This design was run with a modified .lib file in place of the original IHP SG13G2 PDK's. Gate delays, capacitances and power were changed (see the excerpt below), so these are not the results of the original IHP SG13G2. The PDK's .lef, .gds and wire RC files are unchanged.

--- src/rtl/req_stream_packer.sv ---
// Queues write commands and serialises each into a two-beat stream packet (addr beat, then data beat).
// A command reaches the address beat one cycle after its push edge; stream backpressure fills the FIFO and then drops cmd_ready_o.
module req_stream_packer #(
  parameter int DEPTH = 4,
  parameter int CNT_W = 16
) (
  input  logic                     clk,
  input  logic                     reset,
  input  logic                     cmd_valid_i,
  input  logic [2:0]               cmd_id_i,
  input  logic [15:0]              cmd_addr_i,
  input  logic [15:0]              cmd_data_i,
  output logic                     cmd_ready_o,
  output logic                     req_tvalid_o,
  output logic [2:0]               req_tid_o,
  output logic [15:0]              req_tdata_o,
  output logic                     req_tlast_o,
  input  logic                     req_tready_i,
  output logic [$clog2(DEPTH):0]   level_o,
  output logic [CNT_W-1:0]         sent_cnt_o
);

  localparam int PTR_W = $clog2(DEPTH);
  localparam int LVL_W = PTR_W + 1;
  localparam logic [LVL_W-1:0] DEPTH_L = LVL_W'(DEPTH);

  typedef struct packed {
    logic [2:0]  id;
    logic [15:0] addr;
    logic [15:0] data;
  } cmd_t;

  typedef enum logic [1:0] {
    S_IDLE = 2'd0,
    S_ADDR = 2'd1,
    S_DATA = 2'd2
  } state_t;

  cmd_t             mem_q [DEPTH];
  logic [PTR_W-1:0] wr_ptr_q, rd_ptr_q;
  logic [LVL_W-1:0] level_q;
  cmd_t             hold_q;
  state_t           state_q, state_d;
  logic [CNT_W-1:0] sent_q;

  logic push, pop, fifo_empty, cnt_inc;

  // Ready looks at occupancy only, so a full FIFO never accepts even when a pop coincides.
  assign cmd_ready_o = (level_q < DEPTH_L);
  assign push        = cmd_valid_i && cmd_ready_o;
  assign fifo_empty  = (level_q == '0);
  assign level_o     = level_q;
  assign sent_cnt_o  = sent_q;

  always_comb begin
    state_d      = state_q;
    pop          = 1'b0;
    cnt_inc      = 1'b0;
    req_tvalid_o = 1'b0;
    req_tid_o    = '0;
    req_tdata_o  = '0;
    req_tlast_o  = 1'b0;
    case (state_q)
      S_IDLE: begin
        if (!fifo_empty) begin
          pop     = 1'b1;
          state_d = S_ADDR;
        end
      end
      S_ADDR: begin
        req_tvalid_o = 1'b1;
        req_tid_o    = hold_q.id;
        req_tdata_o  = hold_q.addr;
        if (req_tready_i) state_d = S_DATA;
      end
      S_DATA: begin
        req_tvalid_o = 1'b1;
        req_tid_o    = hold_q.id;
        req_tdata_o  = hold_q.data;
        req_tlast_o  = 1'b1;
        if (req_tready_i) begin
          cnt_inc = 1'b1;
          // Reloading here keeps packets back to back with no idle cycle.
          if (!fifo_empty) begin
            pop     = 1'b1;
            state_d = S_ADDR;
          end else begin
            state_d = S_IDLE;
          end
        end
      end
      default: state_d = S_IDLE;
    endcase
  end

  always_ff @(posedge clk or posedge reset) begin
    if (reset) begin
      state_q  <= S_IDLE;
      wr_ptr_q <= '0;
      rd_ptr_q <= '0;
      level_q  <= '0;
      hold_q   <= '0;
      sent_q   <= '0;
    end else begin
      state_q <= state_d;
      if (push) wr_ptr_q <= wr_ptr_q + PTR_W'(1);
      if (pop) begin
        rd_ptr_q <= rd_ptr_q + PTR_W'(1);
        hold_q   <= mem_q[rd_ptr_q];
      end
      if (push && !pop)      level_q <= level_q + LVL_W'(1);
      else if (!push && pop) level_q <= level_q - LVL_W'(1);
      if (cnt_inc) sent_q <= sent_q + CNT_W'(1);
    end
  end

  always_ff @(posedge clk) begin
    if (push) mem_q[wr_ptr_q] <= '{id: cmd_id_i, addr: cmd_addr_i, data: cmd_data_i};
  end

endmodule

--- config.mk ---
export PLATFORM = ihp-sg13g2
export DESIGN_NAME = req_stream_packer
export DESIGN_NICKNAME = d
export VERILOG_FILES = /design/src/rtl/req_stream_packer.sv
export SDC_FILE = /design/constraint.sdc
export NUM_CORES = 1
export LEC_CHECK = 0
export BUFFER_PORTS_ARGS = -buffer_cell sg13g2_buf_2
export CAP_MARGIN = 20
export CELL_PAD_IN_SITES_DETAIL_PLACEMENT = 1
export CELL_PAD_IN_SITES_GLOBAL_PLACEMENT = 1
export CORE_MARGIN = 30
export CORE_UTILIZATION = 55
export CTS_BUF_LIST = sg13g2_buf_16
export DETAILED_ROUTE_END_ITERATION = 8
export LIB_FILES = /design/modified/sg13g2_stdcell_typ_1p20V_25C.lib
export PLACE_DENSITY = 0.87
export SLEW_MARGIN = 10
export SYNTH_ARGS = -nofsm -noshare
export SYNTH_HDL_FRONTEND = slang
export SYNTH_SLANG_ARGS = --single-unit
--- constraint.sdc ---
create_clock -name clk -period 5.5 [get_ports clk]
set_input_delay 0.825 -clock clk [delete_from_list [all_inputs] [get_ports clk]]
set_output_delay 0.825 -clock clk [all_outputs]
set_load 0.05 [all_outputs]
--- ihp-sg13g2_excerpts/config.mk ---
# Excerpt of ihp-sg13g2/config.mk
# The design's config.mk overrides what is set with ?=.
export DONT_USE_CELLS += \
sg13g2_lgcp_1 \
sg13g2_sighold \
sg13g2_slgcp_1 \
sg13g2_dfrbp_2
export IO_PLACER_V ?= Metal2
export IO_PLACER_H ?= Metal3
export CORE_MARGIN ?= 17.5
export PLACE_DENSITY ?= 0.65
export MIN_ROUTING_LAYER    ?= Metal2
export MAX_ROUTING_LAYER    ?= Metal5
--- ihp-sg13g2_excerpts/tech.lef ---
# Excerpt of ihp-sg13g2/lef/sg13g2_tech.lef
LAYER Metal1
  TYPE ROUTING ;
  DIRECTION HORIZONTAL ;
  PITCH 0.42 ;
  WIDTH 0.16 ;
END Metal1
LAYER Metal2
  TYPE ROUTING ;
  DIRECTION VERTICAL ;
  PITCH 0.48 ;
  WIDTH 0.20 ;
END Metal2
LAYER Metal3
  TYPE ROUTING ;
  DIRECTION HORIZONTAL ;
  PITCH 0.42 ;
  WIDTH 0.20 ;
END Metal3
LAYER Metal4
  TYPE ROUTING ;
  DIRECTION VERTICAL ;
  PITCH 0.48 ;
  WIDTH 0.20 ;
END Metal4
LAYER Metal5
  TYPE ROUTING ;
  DIRECTION HORIZONTAL ;
  PITCH 0.42 ;
  WIDTH 0.20 ;
END Metal5
# Excerpt of ihp-sg13g2/lef/sg13g2_stdcell.lef
SITE CoreSite
  CLASS CORE ;
  SIZE 0.48 BY 3.78 ;
END CoreSite
--- ihp-sg13g2_excerpts/setRC.tcl ---
# Excerpt of ihp-sg13g2/setRC.tcl
# Resistance in kohm and capacitance in pF, per um of wire. Final timing uses extracted values instead.
set_layer_rc -layer Metal2 -resistance 2.53519E-03 -capacitance 1.69121E-04
set_layer_rc -layer Metal3 -resistance 1.54329E-03 -capacitance 1.82832E-04
set_layer_rc -layer Metal4 -resistance 6.31424E-04 -capacitance 1.66454E-04
set_layer_rc -layer Metal5 -resistance 6.84051E-04 -capacitance 8.57431E-05
set_wire_rc -signal -resistance 2.07259E-03 -capacitance 1.73072E-04
set_wire_rc -clock -resistance 2.48603E-03 -capacitance 1.44812E-04
--- ihp-sg13g2_excerpts/modified/cells.lib ---
/* Modified .lib (not the original IHP SG13G2 values) */
/* An excerpt, not the whole library; the values are the modified ones that the flow read. It holds,
   for a selection of cell families, the type with the most total area after synthesis (run 1). It
   also covers part of the worst setup path after synthesis (run 1). Some of that path's arcs have
   their delay table, with only the index points near the path's slews and loads. The other tables
   are samples, cut to their first index points. Everything else is left out. */
/* /design/modified/sg13g2_stdcell_typ_1p20V_25C.lib (modified) */
library (sg13g2_stdcell_typ_1p20V_25C) {
  delay_model : table_lookup;
  capacitive_load_unit (1,pf);
  leakage_power_unit : "1pW";
  time_unit : "1ns";
  voltage_unit : "1V";
  nom_voltage : 1.2;
  power_lut_template (POWER_7x7ds1) {
    variable_1 : input_transition_time;
    variable_2 : total_output_net_capacitance;
  }
  lu_table_template (TIMING_DELAY_7x7ds1) {
    variable_1 : input_net_transition;
    variable_2 : total_output_net_capacitance;
  }
  power_lut_template (passive_POWER_7x1ds1) {
    variable_1 : input_transition_time;
  }
  cell (sg13g2_a22oi_1) {
    area : 10.8486;
    cell_leakage_power : 194.411;
    pin (Y) {
      direction : "output";
      function : "!((A1*A2)+(B1*B2))";
      max_capacitance : 0.3;
      timing () {
        related_pin : "A1";
        timing_sense : negative_unate;
        timing_type : combinational;
        cell_rise (TIMING_DELAY_7x7ds1) {
          index_1 ("0.0186, 0.0966, 0.174");
          index_2 ("0.001, 0.0234");
          values ( \
            "0.0767869, 0.263481", \
            "0.11648, 0.310776", \
            "0.140084, 0.350142" \
          );
        }
      }
    }
    pin (A1) {
      direction : "input";
      capacitance : 0.0026691;
      rise_capacitance : 0.00264929;
      fall_capacitance : 0.00268892;
    }
    pin (A2) {
      direction : "input";
      capacitance : 0.00266229;
      rise_capacitance : 0.00270647;
      fall_capacitance : 0.00261812;
    }
    pin (B1) {
      direction : "input";
      capacitance : 0.00261257;
      rise_capacitance : 0.00273054;
      fall_capacitance : 0.0024946;
    }
    pin (B2) {
      direction : "input";
      capacitance : 0.00259324;
      rise_capacitance : 0.00264776;
      fall_capacitance : 0.00253872;
    }
  }
  cell (sg13g2_and2_1) {
    area : 9.072;
    cell_leakage_power : 174.765;
    pin (X) {
      direction : "output";
      function : "(A*B)";
      max_capacitance : 0.3;
      timing () {
        related_pin : "B";
        timing_sense : positive_unate;
        timing_type : combinational;
        cell_rise (TIMING_DELAY_7x7ds1) {
          index_1 ("0.3294, 0.6408");
          index_2 ("0.039, 0.0648, 0.108");
          values ( \
            "0.464818, 0.5882, 0.794422", \
            "0.548928, 0.672171, 0.877472" \
          );
        }
      }
    }
    pin (A) {
      direction : "input";
      capacitance : 0.00282224;
      rise_capacitance : 0.00282425;
      fall_capacitance : 0.00282022;
    }
    pin (B) {
      direction : "input";
      capacitance : 0.00281509;
      rise_capacitance : 0.00287434;
      fall_capacitance : 0.00275584;
    }
  }
  cell (sg13g2_buf_16) {
    area : 45.36;
    cell_leakage_power : 1648.61;
    pin (X) {
      direction : "output";
      function : "A";
      max_capacitance : 4.8;
      internal_power () {
        related_pin : "A";
        rise_power (POWER_7x7ds1) {
          index_1 ("0.0186, 0.0966, 0.174");
          index_2 ("0.001, 0.3744");
          values ( \
            "0.0490758, 0.0546132", \
            "0.0483041, 0.0521476", \
            "0.0490902, 0.0513053" \
          );
        }
      }
    }
    pin (A) {
      direction : "input";
      capacitance : 0.0206304;
      rise_capacitance : 0.0209763;
      fall_capacitance : 0.0202844;
    }
  }
  cell (sg13g2_buf_2) {
    area : 9.072;
    pin (X) {
      direction : "output";
      function : "A";
      max_capacitance : 0.6;
      timing () {
        related_pin : "A";
        timing_sense : positive_unate;
        timing_type : combinational;
        cell_rise (TIMING_DELAY_7x7ds1) {
          index_1 ("0.0186, 0.0966");
          index_2 ("0.001, 0.0468, 0.078");
          values ( \
            "0.0857845, 0.193089, 0.26005", \
            "0.143068, 0.252026, 0.318913" \
          );
        }
      }
    }
    pin (A) {
      direction : "input";
      capacitance : 0.0031693;
      rise_capacitance : 0.00322223;
      fall_capacitance : 0.00311638;
    }
  }
  cell (sg13g2_dfrbpq_1) {
    area : 48.9888;
    cell_leakage_power : 413.518;
    pin (Q) {
      direction : "output";
      function : "IQ";
      max_capacitance : 0.3;
      timing () {
        related_pin : "CLK";
        timing_sense : non_unate;
        timing_type : rising_edge;
        cell_rise (TIMING_DELAY_7x7ds1) {
          index_1 ("0.0186, 0.0966, 0.174");
          index_2 ("0.001, 0.0234");
          values ( \
            "0.193827, 0.274729", \
            "0.240415, 0.32203", \
            "0.272244, 0.35371" \
          );
        }
      }
    }
    pin (CLK) {
      direction : "input";
      capacitance : 0.00265889;
      rise_capacitance : 0.00285058;
      fall_capacitance : 0.00243526;
      internal_power () {
        rise_power (passive_POWER_7x1ds1) {
          index_1 ("0.0186, 0.0966, 0.174");
          values ( \
            "0.0111573, 0.0107671, 0.0107938" \
          );
        }
      }
    }
    pin (D) {
      direction : "input";
      capacitance : 0.00136284;
      rise_capacitance : 0.00135315;
      fall_capacitance : 0.00137253;
    }
    pin (RESET_B) {
      direction : "input";
      capacitance : 0.00488319;
      rise_capacitance : 0.00489273;
      fall_capacitance : 0.00487524;
    }
    ff (IQ,IQN) {
      clear : "RESET_B'";
      clocked_on : "CLK";
      next_state : "D";
    }
  }
  cell (sg13g2_inv_1) {
    area : 5.4432;
    cell_leakage_power : 54.1828;
    pin (Y) {
      direction : "output";
      function : "!(A)";
      max_capacitance : 0.3;
      timing () {
        related_pin : "A";
        timing_sense : negative_unate;
        timing_type : combinational;
        cell_rise (TIMING_DELAY_7x7ds1) {
          index_1 ("0.0186, 0.0966, 0.174");
          index_2 ("0.001, 0.0234, 0.039");
          values ( \
            "0.0298188, 0.123101, 0.185799", \
            "0.0577584, 0.1847, 0.249896", \
            "0.071716, 0.233493, 0.306294" \
          );
        }
      }
    }
    pin (A) {
      direction : "input";
      capacitance : 0.00295347;
      rise_capacitance : 0.00300678;
      fall_capacitance : 0.00290018;
    }
  }
  cell (sg13g2_mux2_1) {
    area : 18.144;
    cell_leakage_power : 199.535;
    pin (X) {
      direction : "output";
      function : "(!S*A0)+(S*A1)";
      max_capacitance : 0.3;
      timing () {
        related_pin : "A0";
        timing_sense : positive_unate;
        timing_type : combinational;
        cell_rise (TIMING_DELAY_7x7ds1) {
          index_1 ("0.0186, 0.0966, 0.174");
          index_2 ("0.001, 0.0234, 0.039");
          values ( \
            "0.122865, 0.232691, 0.301725", \
            "0.178094, 0.288438, 0.357622", \
            "0.215678, 0.327411, 0.396817" \
          );
        }
      }
      internal_power () {
        related_pin : "S";
        rise_power (POWER_7x7ds1) {
          index_1 ("0.0186, 0.0966, 0.174");
          index_2 ("0.001, 0.0234, 0.039");
          values ( \
            "0.0061722, 0.00643101, 0.00644971", \
            "0.00611009, 0.00635578, 0.00639549", \
            "0.00608888, 0.00628642, 0.0063283" \
          );
        }
      }
    }
    pin (A0) {
      direction : "input";
      capacitance : 0.00322544;
      rise_capacitance : 0.00327469;
      fall_capacitance : 0.00317617;
    }
    pin (A1) {
      direction : "input";
      capacitance : 0.00334615;
      rise_capacitance : 0.0033952;
      fall_capacitance : 0.00329709;
    }
    pin (S) {
      direction : "input";
      capacitance : 0.00585836;
      rise_capacitance : 0.00591204;
      fall_capacitance : 0.00580467;
    }
  }
  cell (sg13g2_nand4_1) {
    area : 10.8864;
    cell_leakage_power : 121.79;
    pin (Y) {
      direction : "output";
      function : "!(A*B*C*D)";
      max_capacitance : 0.3;
      timing () {
        related_pin : "A";
        timing_sense : negative_unate;
        timing_type : combinational;
        cell_rise (TIMING_DELAY_7x7ds1) {
          index_1 ("0.0186, 0.0966, 0.174");
          index_2 ("0.001, 0.0234, 0.039");
          values ( \
            "0.034068, 0.11344, 0.167486", \
            "0.0656566, 0.167498, 0.223175", \
            "0.0813395, 0.210605, 0.272492" \
          );
        }
      }
    }
    pin (A) {
      direction : "input";
      capacitance : 0.00304329;
      rise_capacitance : 0.00307662;
      fall_capacitance : 0.00300995;
    }
    pin (B) {
      direction : "input";
      capacitance : 0.00319096;
      rise_capacitance : 0.0032934;
      fall_capacitance : 0.00308851;
    }
    pin (C) {
      direction : "input";
      capacitance : 0.00321081;
      rise_capacitance : 0.00332673;
      fall_capacitance : 0.0030949;
    }
    pin (D) {
      direction : "input";
      capacitance : 0.0031793;
      rise_capacitance : 0.00330855;
      fall_capacitance : 0.00305007;
    }
  }
  cell (sg13g2_nor2b_1) {
    area : 9.072;
    pin (Y) {
      direction : "output";
      function : "!(A+!B_N)";
      max_capacitance : 0.3;
      timing () {
        related_pin : "B_N";
        timing_sense : positive_unate;
        timing_type : combinational;
        cell_rise (TIMING_DELAY_7x7ds1) {
          index_1 ("0.0186, 0.0966, 0.174");
          index_2 ("0.001, 0.0234");
          values ( \
            "0.0884254, 0.249935", \
            "0.129678, 0.291492", \
            "0.156196, 0.318233" \
          );
        }
      }
    }
    pin (A) {
      direction : "input";
      capacitance : 0.0032743;
      rise_capacitance : 0.00335707;
      fall_capacitance : 0.00319153;
    }
    pin (B_N) {
      direction : "input";
      capacitance : 0.00253784;
      rise_capacitance : 0.00257167;
      fall_capacitance : 0.00250403;
    }
  }
  cell (sg13g2_nor3_2) {
    area : 16.3296;
    cell_leakage_power : 135.568;
    pin (Y) {
      direction : "output";
      function : "!(A+B+C)";
      max_capacitance : 0.6;
    }
    pin (A) {
      direction : "input";
      capacitance : 0.00645085;
      rise_capacitance : 0.00637718;
      fall_capacitance : 0.00652453;
    }
    pin (B) {
      direction : "input";
      capacitance : 0.00644202;
      rise_capacitance : 0.00644017;
      fall_capacitance : 0.00644385;
    }
    pin (C) {
      direction : "input";
      capacitance : 0.00624047;
      rise_capacitance : 0.00643233;
      fall_capacitance : 0.0060486;
    }
  }
  cell (sg13g2_o21ai_1) {
    area : 9.072;
    cell_leakage_power : 108.91;
    pin (Y) {
      direction : "output";
      function : "!((A1+A2)*B1)";
      max_capacitance : 0.3;
      timing () {
        related_pin : "A1";
        timing_sense : negative_unate;
        timing_type : combinational;
        cell_rise (TIMING_DELAY_7x7ds1) {
          index_1 ("0.0186, 0.0966, 0.174");
          index_2 ("0.001, 0.0234");
          values ( \
            "0.106278, 0.355567", \
            "0.151604, 0.407091", \
            "0.181076, 0.451186" \
          );
        }
      }
    }
    pin (A1) {
      direction : "input";
      capacitance : 0.00384357;
      rise_capacitance : 0.00394917;
      fall_capacitance : 0.00373797;
    }
    pin (A2) {
      direction : "input";
      capacitance : 0.00380828;
      rise_capacitance : 0.0040214;
      fall_capacitance : 0.00359517;
    }
    pin (B1) {
      direction : "input";
      capacitance : 0.00365898;
      rise_capacitance : 0.00376157;
      fall_capacitance : 0.00355639;
    }
  }
  cell (sg13g2_or2_1) {
    area : 9.072;
    cell_leakage_power : 135.576;
    pin (X) {
      direction : "output";
      function : "(A+B)";
      max_capacitance : 0.3;
      timing () {
        related_pin : "B";
        timing_sense : positive_unate;
        timing_type : combinational;
        cell_rise (TIMING_DELAY_7x7ds1) {
          index_1 ("0.0186, 0.0966");
          index_2 ("0.001, 0.0234");
          values ( \
            "0.0574098, 0.129598", \
            "0.0950011, 0.167956" \
          );
        }
      }
    }
    pin (A) {
      direction : "input";
      capacitance : 0.0025675;
      rise_capacitance : 0.00255767;
      fall_capacitance : 0.00257732;
    }
    pin (B) {
      direction : "input";
      capacitance : 0.002389;
      rise_capacitance : 0.00244292;
      fall_capacitance : 0.00233508;
    }
  }
  cell (sg13g2_tiehi) {
    area : 7.2576;
    cell_leakage_power : 59.8081;
    pin (L_HI) {
      direction : "output";
      function : "1";
    }
  }
  cell (sg13g2_xnor2_1) {
    area : 14.5152;
    cell_leakage_power : 290.203;
    pin (Y) {
      direction : "output";
      function : "!(A^B)";
      max_capacitance : 0.3;
      timing () {
        related_pin : "A";
        timing_sense : non_unate;
        timing_type : combinational;
        cell_rise (TIMING_DELAY_7x7ds1) {
          index_1 ("0.0186, 0.0966, 0.174");
          index_2 ("0.001, 0.0234");
          values ( \
            "0.0630995, 0.216241", \
            "0.0950478, 0.253556", \
            "0.114895, 0.285786" \
          );
        }
      }
    }
    pin (A) {
      direction : "input";
      capacitance : 0.00624019;
      rise_capacitance : 0.00627703;
      fall_capacitance : 0.00620335;
    }
    pin (B) {
      direction : "input";
      capacitance : 0.00564802;
      rise_capacitance : 0.00567167;
      fall_capacitance : 0.00562438;
    }
  }
}
Results with the modified .lib:
* Cells and area after synthesis (run 1), for the excerpt's cell types
** Cells by type
- dfrbpq_1 :: number 200, total area 9797.8 um^2
- mux2_1 :: number 177, total area 3211.5 um^2
- buf_16 :: number 12, total area 544.3 um^2
- xnor2_1 :: number 17, total area 246.8 um^2
- a22oi_1 :: number 17, total area 184.4 um^2
- inv_1 :: number 20, total area 108.9 um^2
- buf_2 :: number 9, total area 81.6 um^2
- nand4_1 :: number 6, total area 65.3 um^2
- nor3_2 :: number 4, total area 65.3 um^2
- and2_1 :: number 5, total area 45.4 um^2
- o21ai_1 :: number 3, total area 27.2 um^2
- nor2b_1 :: number 2, total area 18.1 um^2
- or2_1 :: number 1, total area 9.1 um^2
- tiehi :: number 1, total area 7.3 um^2
- types not in the excerpt (18) :: number 86, total area 1955.9 um^2
- total :: number 560, total area 16368.9 um^2

* Cell delays on the worst setup path before layout (run 1)
Ideal clock, no wire load.
** Start of the path
- Path kind :: register to output
- Launch clock arrival :: 0.0000 ns
** Arcs
- dfrbpq_1 :: arc CLK -> Q, transitions rise -> rise, slew at the input 0.0000 ns, fanout 1, output load 0.0047 pF, cell delay 0.1959 ns
- buf_4 :: arc A -> X, transitions rise -> rise, slew at the input 0.0387 ns, fanout 8, output load 0.0267 pF, cell delay 0.1571 ns
- nor2b_1 :: arc B_N -> Y, transitions rise -> rise, slew at the input 0.0676 ns, fanout 1, output load 0.0032 pF, cell delay 0.1304 ns
- buf_2 :: arc A -> X, transitions rise -> rise, slew at the input 0.0719 ns, fanout 9, output load 0.0248 pF, cell delay 0.1812 ns
- or2_1 :: arc B -> X, transitions rise -> rise, slew at the input 0.0957 ns, fanout 1, output load 0.0028 pF, cell delay 0.1004 ns
- buf_1 :: arc A -> X, transitions rise -> rise, slew at the input 0.0281 ns, fanout 4, output load 0.0586 pF, cell delay 0.3331 ns
- and2_1 :: arc B -> X, transitions rise -> rise, slew at the input 0.3762 ns, fanout 1, output load 0.0500 pF, cell delay 0.5300 ns
** At the end point
- Data arrival time :: 1.6282 ns
- Data required time :: 4.6750 ns
- Slack :: 3.0468 ns

Results with the modified .lib:
==> impl_metrics.json, run 1 <==
{
  "status": "complete, but fails checks",
  "violations": "fanout limit",
  "place_worst_setup_slack_ns": 2.10,
  "cp.depth": 7,
  "ctsResizeCount": 0,
  "finalHoldViolCount": 0,
  "post-route-period-util_pct": 63.3,
  "ys_warn_count": 1,
  "slew_headroom_pct": 72.8,
  "setup_viol": 0,
  "n_tap_cell": 0,
  "cts_tree": "done",
  "hpwlAfterDp_mm": 22.4,
  "fin_worst_skew_ns": 0.00760,
  "min_period_ns": 3.48,
  "coreArea_mm2": 0.0292,
  "cts_max_level": 5,
  "rsz0062_at_grt": "false",
  "syn-instance-count": 560,
  "worst_slack_ns": 2.02,
  "hold_class": "flip-flop to flip-flop",
  "r2r_cells": 6,
  "final_nets": 882,
  "end_kind": "output port",
  "critical_path_required_ns": 4.68,
  "synth-simple-area-share_pct": 3.05,
  "final_cells": 849,
  "synth.most_common_cell": "dfrbpq_1",
  "die_h_um": 233,
  "yosys.area_share.xor_xnor_pct": 1.95,
  "cts_max_path_buffers": 3,
  "die-area_mm2": 0.0541,
  "io_pins": 80,
  "grt_max_degree": 17,
  "die_x_um": 233,
  "diodes": 0,
  "synth.area.top_cells": "dfrbpq_1 (60%), mux2_1 (20%), mux4_1 (8.1%)",
  "worst-path-buf-inv": 5,
  "synth_top_cell_by_area": "dfrbpq_1",
  "postCtsSetupBuffers": 0,
  "path_max_fanout": 8,
  "fmaxAchievable_ghz": 0.287,
  "grt_pass1_vias": 6134,
  "vias": 5496,
  "rows": 45,
  "power_density_mw_per_mm2": 309,
  "place_congestion": 0.537,
  "dp.cells": 792,
  "ir_drop_mv": 1.94,
  "synth-compound-area-share_pct": 1.35,
  "synth_cell_types": 32,
  "synth_comb_area_leader": "multiplexers",
  "n_fill_cell": 1477,
  "routed_wl_mm": 34.5,
  "drv_fanout": 1,
  "ys.flop_type": "dfrbpq_1",
  "drive_gt1_share_pct": 16.5,
  "avgRoutedWirePerCell_um": 40.6,
  "port-buffer-count": 79,
  "path_class": "flip-flop to output port",
  "grt_pass1_wl_mm": 51.2,
  "synth_top_area_share_pct": 59.9,
  "ant_nets": 0,
  "cp-start-kind": "flip-flop",
  "slew_violations": 0,
  "syn_area_mm2": 0.0164,
  "postCtsHoldBufs": 0,
  "finalPower_w": 0.00613,
  "cap_violations": 0,
  "avgSynthCellArea_um2": 29.2,
  "worst_slew_pin_slew_ns": 0.682,
  "cp_cell_sequence": "nand2b_2 -> inv_2 -> buf_1 -> buf_1 -> a22oi_1 -> inv_1 -> buf_2",
  "drt_iter0_drc": 232,
  "holdPathStages": 1,
  "clock_sinks": 200,
  "grt_usage_pct": 8.47,
  "setup_tns_ns": 0,
  "initial_core_util_pct": 56.0,
  "drcViolationCount": 0,
  "leakage_nw": 674,
  "cp_slowest_cell": "buf_1",
  "clk_pin_slew_ns": 0.03,
  "worstSkewPairLatency_ns": 0.52,
  "vias_per_cell": 6.47,
  "cts-buffers-inserted": 49,
  "synth_common_cells": "dfrbpq_1 (200), mux2_1 (177), mux4_1 (35), inv_1 (20)",
  "synth-seq-cells": 200,
  "dr.pass1.iters": 4,
  "root_buffer": "buf_16",
  "critical_path_arrival_ns": 2.66,
  "critPathMaxStageDelay_ns": 0.43,
  "final_util_pct": 67.9,
  "ys_seq_area_share_pct": 59.9,
  "globalRouteOverflowTotal": 0,
  "antenna_found_initial": 0,
  "cpLargestDelayFamily": "buffers and inverters",
  "cp_common_cell": "buf_1",
  "synthMuxAreaShare_pct": 27.8,
  "area_delta_synth_final_pct": 21.2
}
[cell families (layout without fill, tap and decap cells)]
group                     after synthesis  in the layout
other                                   1            140
xor gates and xnor gates               22             22
and+or+nand+nor                        49             49
buffers and inverters                  55            205
muxes                                 212            212
DFF                                   200            200
AOI/OAI and AO/OA                      21             21
[worst reg2reg max path: stages (launching register included)]
cell,delay (ns)
dfrbpq_1,0.28
nor2b_2,0.24
inv_2,0.12
nor3_2,0.46
buf_1,0.51
buf_1,0.51
mux2_1,0.43
[path summary, 6_finish.rpt]
kind	start	endpoint	slack, ns
worst min-delay path	sent_cnt_o[15]	sent_cnt_o[15]	0.36
max in group asynchronous	reset	level_o[2]	3.36
worst min register to register	sent_cnt_o[15]	sent_cnt_o[15]	0.36
worst max register to register	level_o[2]	mem_q[2][30]	2.78
min in group asynchronous	reset	hold_q[16]	0.93
worst max-delay path	state_q[0]	req_tdata_o[12]	2.02
[power breakdown]
group | switching, W | internal, W
clock | 0.000571 | 0.000869
sequential | 0.000325 | 0.00295
combinational | 0.000795 | 0.000623
total | 0.00169 | 0.00444
[layout by cell type (no fill, tap or decap), drive strengths merged]
cell type and n:
nand4 6, nor2b 3, buf 175, mux2 177
xnor2 17, or2 1, nand3 4, a21oi 1
inv 30, nor3 7, nand3b 2, a22oi 17
o21ai 3, nor4 1, mux4 35, dfrbpq 200
xor2 5, nand2 9, and2 5, nand2b 6
tiehi 140, nor2 5
[per-layer routing]
layer,track usage [%],wire (um),part of all wire [%],vias up
Metal1,-,-,-,2672
Metal2,22.8,20100,58,2728
Metal3,11.9,13700,40,96
Metal4,0.376,644,1.9,0
Metal5,0,0,0,-
[per-stage QoR]
stage | hold slack [ns] | instance area (um2)
2_1_floorplan | 0.387 | 17400
3_3_place_gp | 0.342 | 17600
3_5_place_dp | 0.361 | 17600
4_1_cts | 0.372 | 19800
5_1_grt | 0.393 | 19800
6_report | 0.361 | 19800
[layout make-up]
class                      instances  area [um2]  area share, %
clock buffer                      49        2220           11.2
multi-input combinational        304        5580           28.1
sequential                       200        9800           49.4
inverter                          22         123          0.622
tie                              140        1020           5.12
timing repair buffer             126        1060           5.33
clock inverter                     8        43.5          0.219
[flip-flops by register name (all words and copies together) (netlist names)]
name / cells
sent_cnt_o: 16
state_q: 2
hold_q: 35
rd_ptr_q: 2
level_o: 3
mem_q: 140
wr_ptr_q: 2
No activity file was read; power rests on OpenSTA's default activity.
==> run 2: changes to the inputs <==
- CORE_UTILIZATION: 55 -> 46
- PLACE_DENSITY: 0.87 -> 0.77
- clock period: 5.5 -> 3 ns (I/O delays scaled with it)
Results with the modified .lib:
==> run 2 against run 1 <==
  * Critical endpoint is now req_tdata_o[8]
  * Critical path depth did not move
  * Non-clock buffer count rose by 9
  * Core utilization fell by 10 points
  * The flow still finishes with violations (fanout limit)
  * Highest routed layer unchanged
  * Global-route usage fell by 1.9 points
  * Wire length fell by 13%
==> impl_metrics.json, run 2 (synthesis results as in run 1) <==
{
  "slew_violations": 0,
  "place_congestion": 0.544,
  "post-route-period-util_pct": 90.9,
  "power_density_mw_per_mm2": 552,
  "fmaxAchievable_ghz": 0.367,
  "ir_drop_mv": 4.98,
  "die_x_um": 249,
  "slew_headroom_pct": 77.2,
  "cp.depth": 7,
  "grt_max_degree": 17,
  "drive_gt1_share_pct": 18.3,
  "coreArea_mm2": 0.0349,
  "globalRouteOverflowTotal": 0,
  "diodes": 0,
  "place_worst_setup_slack_ns": 0.594,
  "place_area_mm2": 0.0177,
  "critical_path_required_ns": 2.55,
  "io_pins": 80,
  "final_cells": 858,
  "die_h_um": 249,
  "hpwlAfterDp_mm": 22.8,
  "postCtsHoldBufs": 0,
  "worst_slew_pin_slew_ns": 0.571,
  "vias": 5142,
  "initial_core_util_pct": 47.0,
  "grt_usage_pct": 6.61,
  "worstSkewPairLatency_ns": 0.52,
  "postCtsSetupBuffers": 0,
  "finalHoldViolCount": 0,
  "cts_max_path_buffers": 3,
  "ant_nets": 0,
  "rows": 49,
  "vias_per_cell": 5.99,
  "dp.cells": 801,
  "timing.hold.ws_ns": 0.285,
  "cp_cell_sequence": "nand2b_2 -> inv_2 -> buf_2 -> buf_1 -> a22oi_1 -> inv_1 -> buf_2",
  "critPathMaxStageDelay_ns": 0.31,
  "end_kind": "output port",
  "final_common_cell": "dfrbpq_1",
  "r2r_cells": 5,
  "fin_area_mm2": 0.0200,
  "avgRoutedWirePerCell_um": 35.1,
  "antenna_found_initial": 0,
  "final_cell_mix": "dfrbpq_1 (200), mux2_1 (177), tiehi (140), buf_2 (89), buf_16 (49)",
  "cts-buffers-inserted": 49,
  "root_buffer": "buf_16",
  "cts_tree": "done",
  "status": "complete, but fails checks",
  "leakage_nw": 1040,
  "cap_violations": 0,
  "clk_pin_slew_ns": 0.03,
  "min_period_ns": 2.73,
  "cp_slowest_cell": "dfrbpq_1",
  "clock_sinks": 200,
  "path_max_fanout": 8,
  "die-area_mm2": 0.0618,
  "top_register": "mem_q",
  "worst_slack_ns": 0.274,
  "area_delta_synth_final_pct": 22.3,
  "grt_pass1_vias": 5919,
  "violations": "fanout limit",
  "path_class": "flip-flop to output port",
  "rsz0062_at_grt": "false",
  "drt_iter0_drc": 163,
  "fin_worst_skew_ns": 0.0218,
  "cts_max_level": 5,
  "grt_pass1_wl_mm": 46.1,
  "drv_fanout": 1,
  "worst-path-buf-inv": 5,
  "routed_wl_mm": 30.1,
  "critical_path_arrival_ns": 2.28,
  "n_tap_cell": 0,
  "port-buffer-count": 79,
  "holdPathStages": 2,
  "cpLargestDelayFamily": "buffers and inverters",
  "largest_register_ffs": 140,
  "dr.pass1.iters": 4,
  "final_nets": 891,
  "drcViolationCount": 0,
  "ctsResizeCount": 0,
  "cp_common_cell": "buf_2",
  "setup_viol": 0,
  "hold_class": "input pin to flip-flop",
  "cp-start-kind": "flip-flop",
  "setup_tns_ns": 0
}
==> run 2: cell count changes in the layout (fill, tap and decap cells not counted), sizes merged <==
cell / delta
buf: +9
==> run 2: per-stage QoR <==
step,power [W],util [%]
global route,0.0115,57.4
floorplan,0.00779,-
detailed placement,0.00849,50.9
finish,0.0110,57.4
global placement,0.00836,50.9
CTS,0.0111,57.4
==> run 2: where the power goes <==
part           internal (W)  switching (W)  total [W]
logic               0.00116        0.00135    0.00251
clock network       0.00159        0.00102    0.00261
registers           0.00540       0.000526    0.00593
==> run 2: final timing paths <==
path / startpoint / to / slack, ns
worst max-delay path: state_q[0] / req_tdata_o[8] / 0.27
worst min register to register: sent_cnt_o[15] / sent_cnt_o[15] / 0.37
min in group asynchronous: reset / hold_q[33] / 0.46
worst min-delay path: cmd_addr_i[12] / mem_q[1][28] / 0.28
max in group asynchronous: reset / sent_cnt_o[10] / 1.69
worst max register to register: level_o[2] / mem_q[0][9] / 0.84
==> run 2: layout make-up <==
class / count / area (um2)
fill: 1932 / 14800
clock inverter: 8 / 43.5
tie: 140 / 1020
sequential: 200 / 9800
inverter: 22 / 123
timing repair buffer: 135 / 1230
clock buffer: 49 / 2220
multi-input combinational: 304 / 5580
==> run 2: routing by layer <==
metal	global-route usage (%)	wire length, um	share of wire [%]
Metal3	10.2	13000	43
Metal2	16.9	17000	56
Metal5	0	0	0
Metal4	0	133	0.44
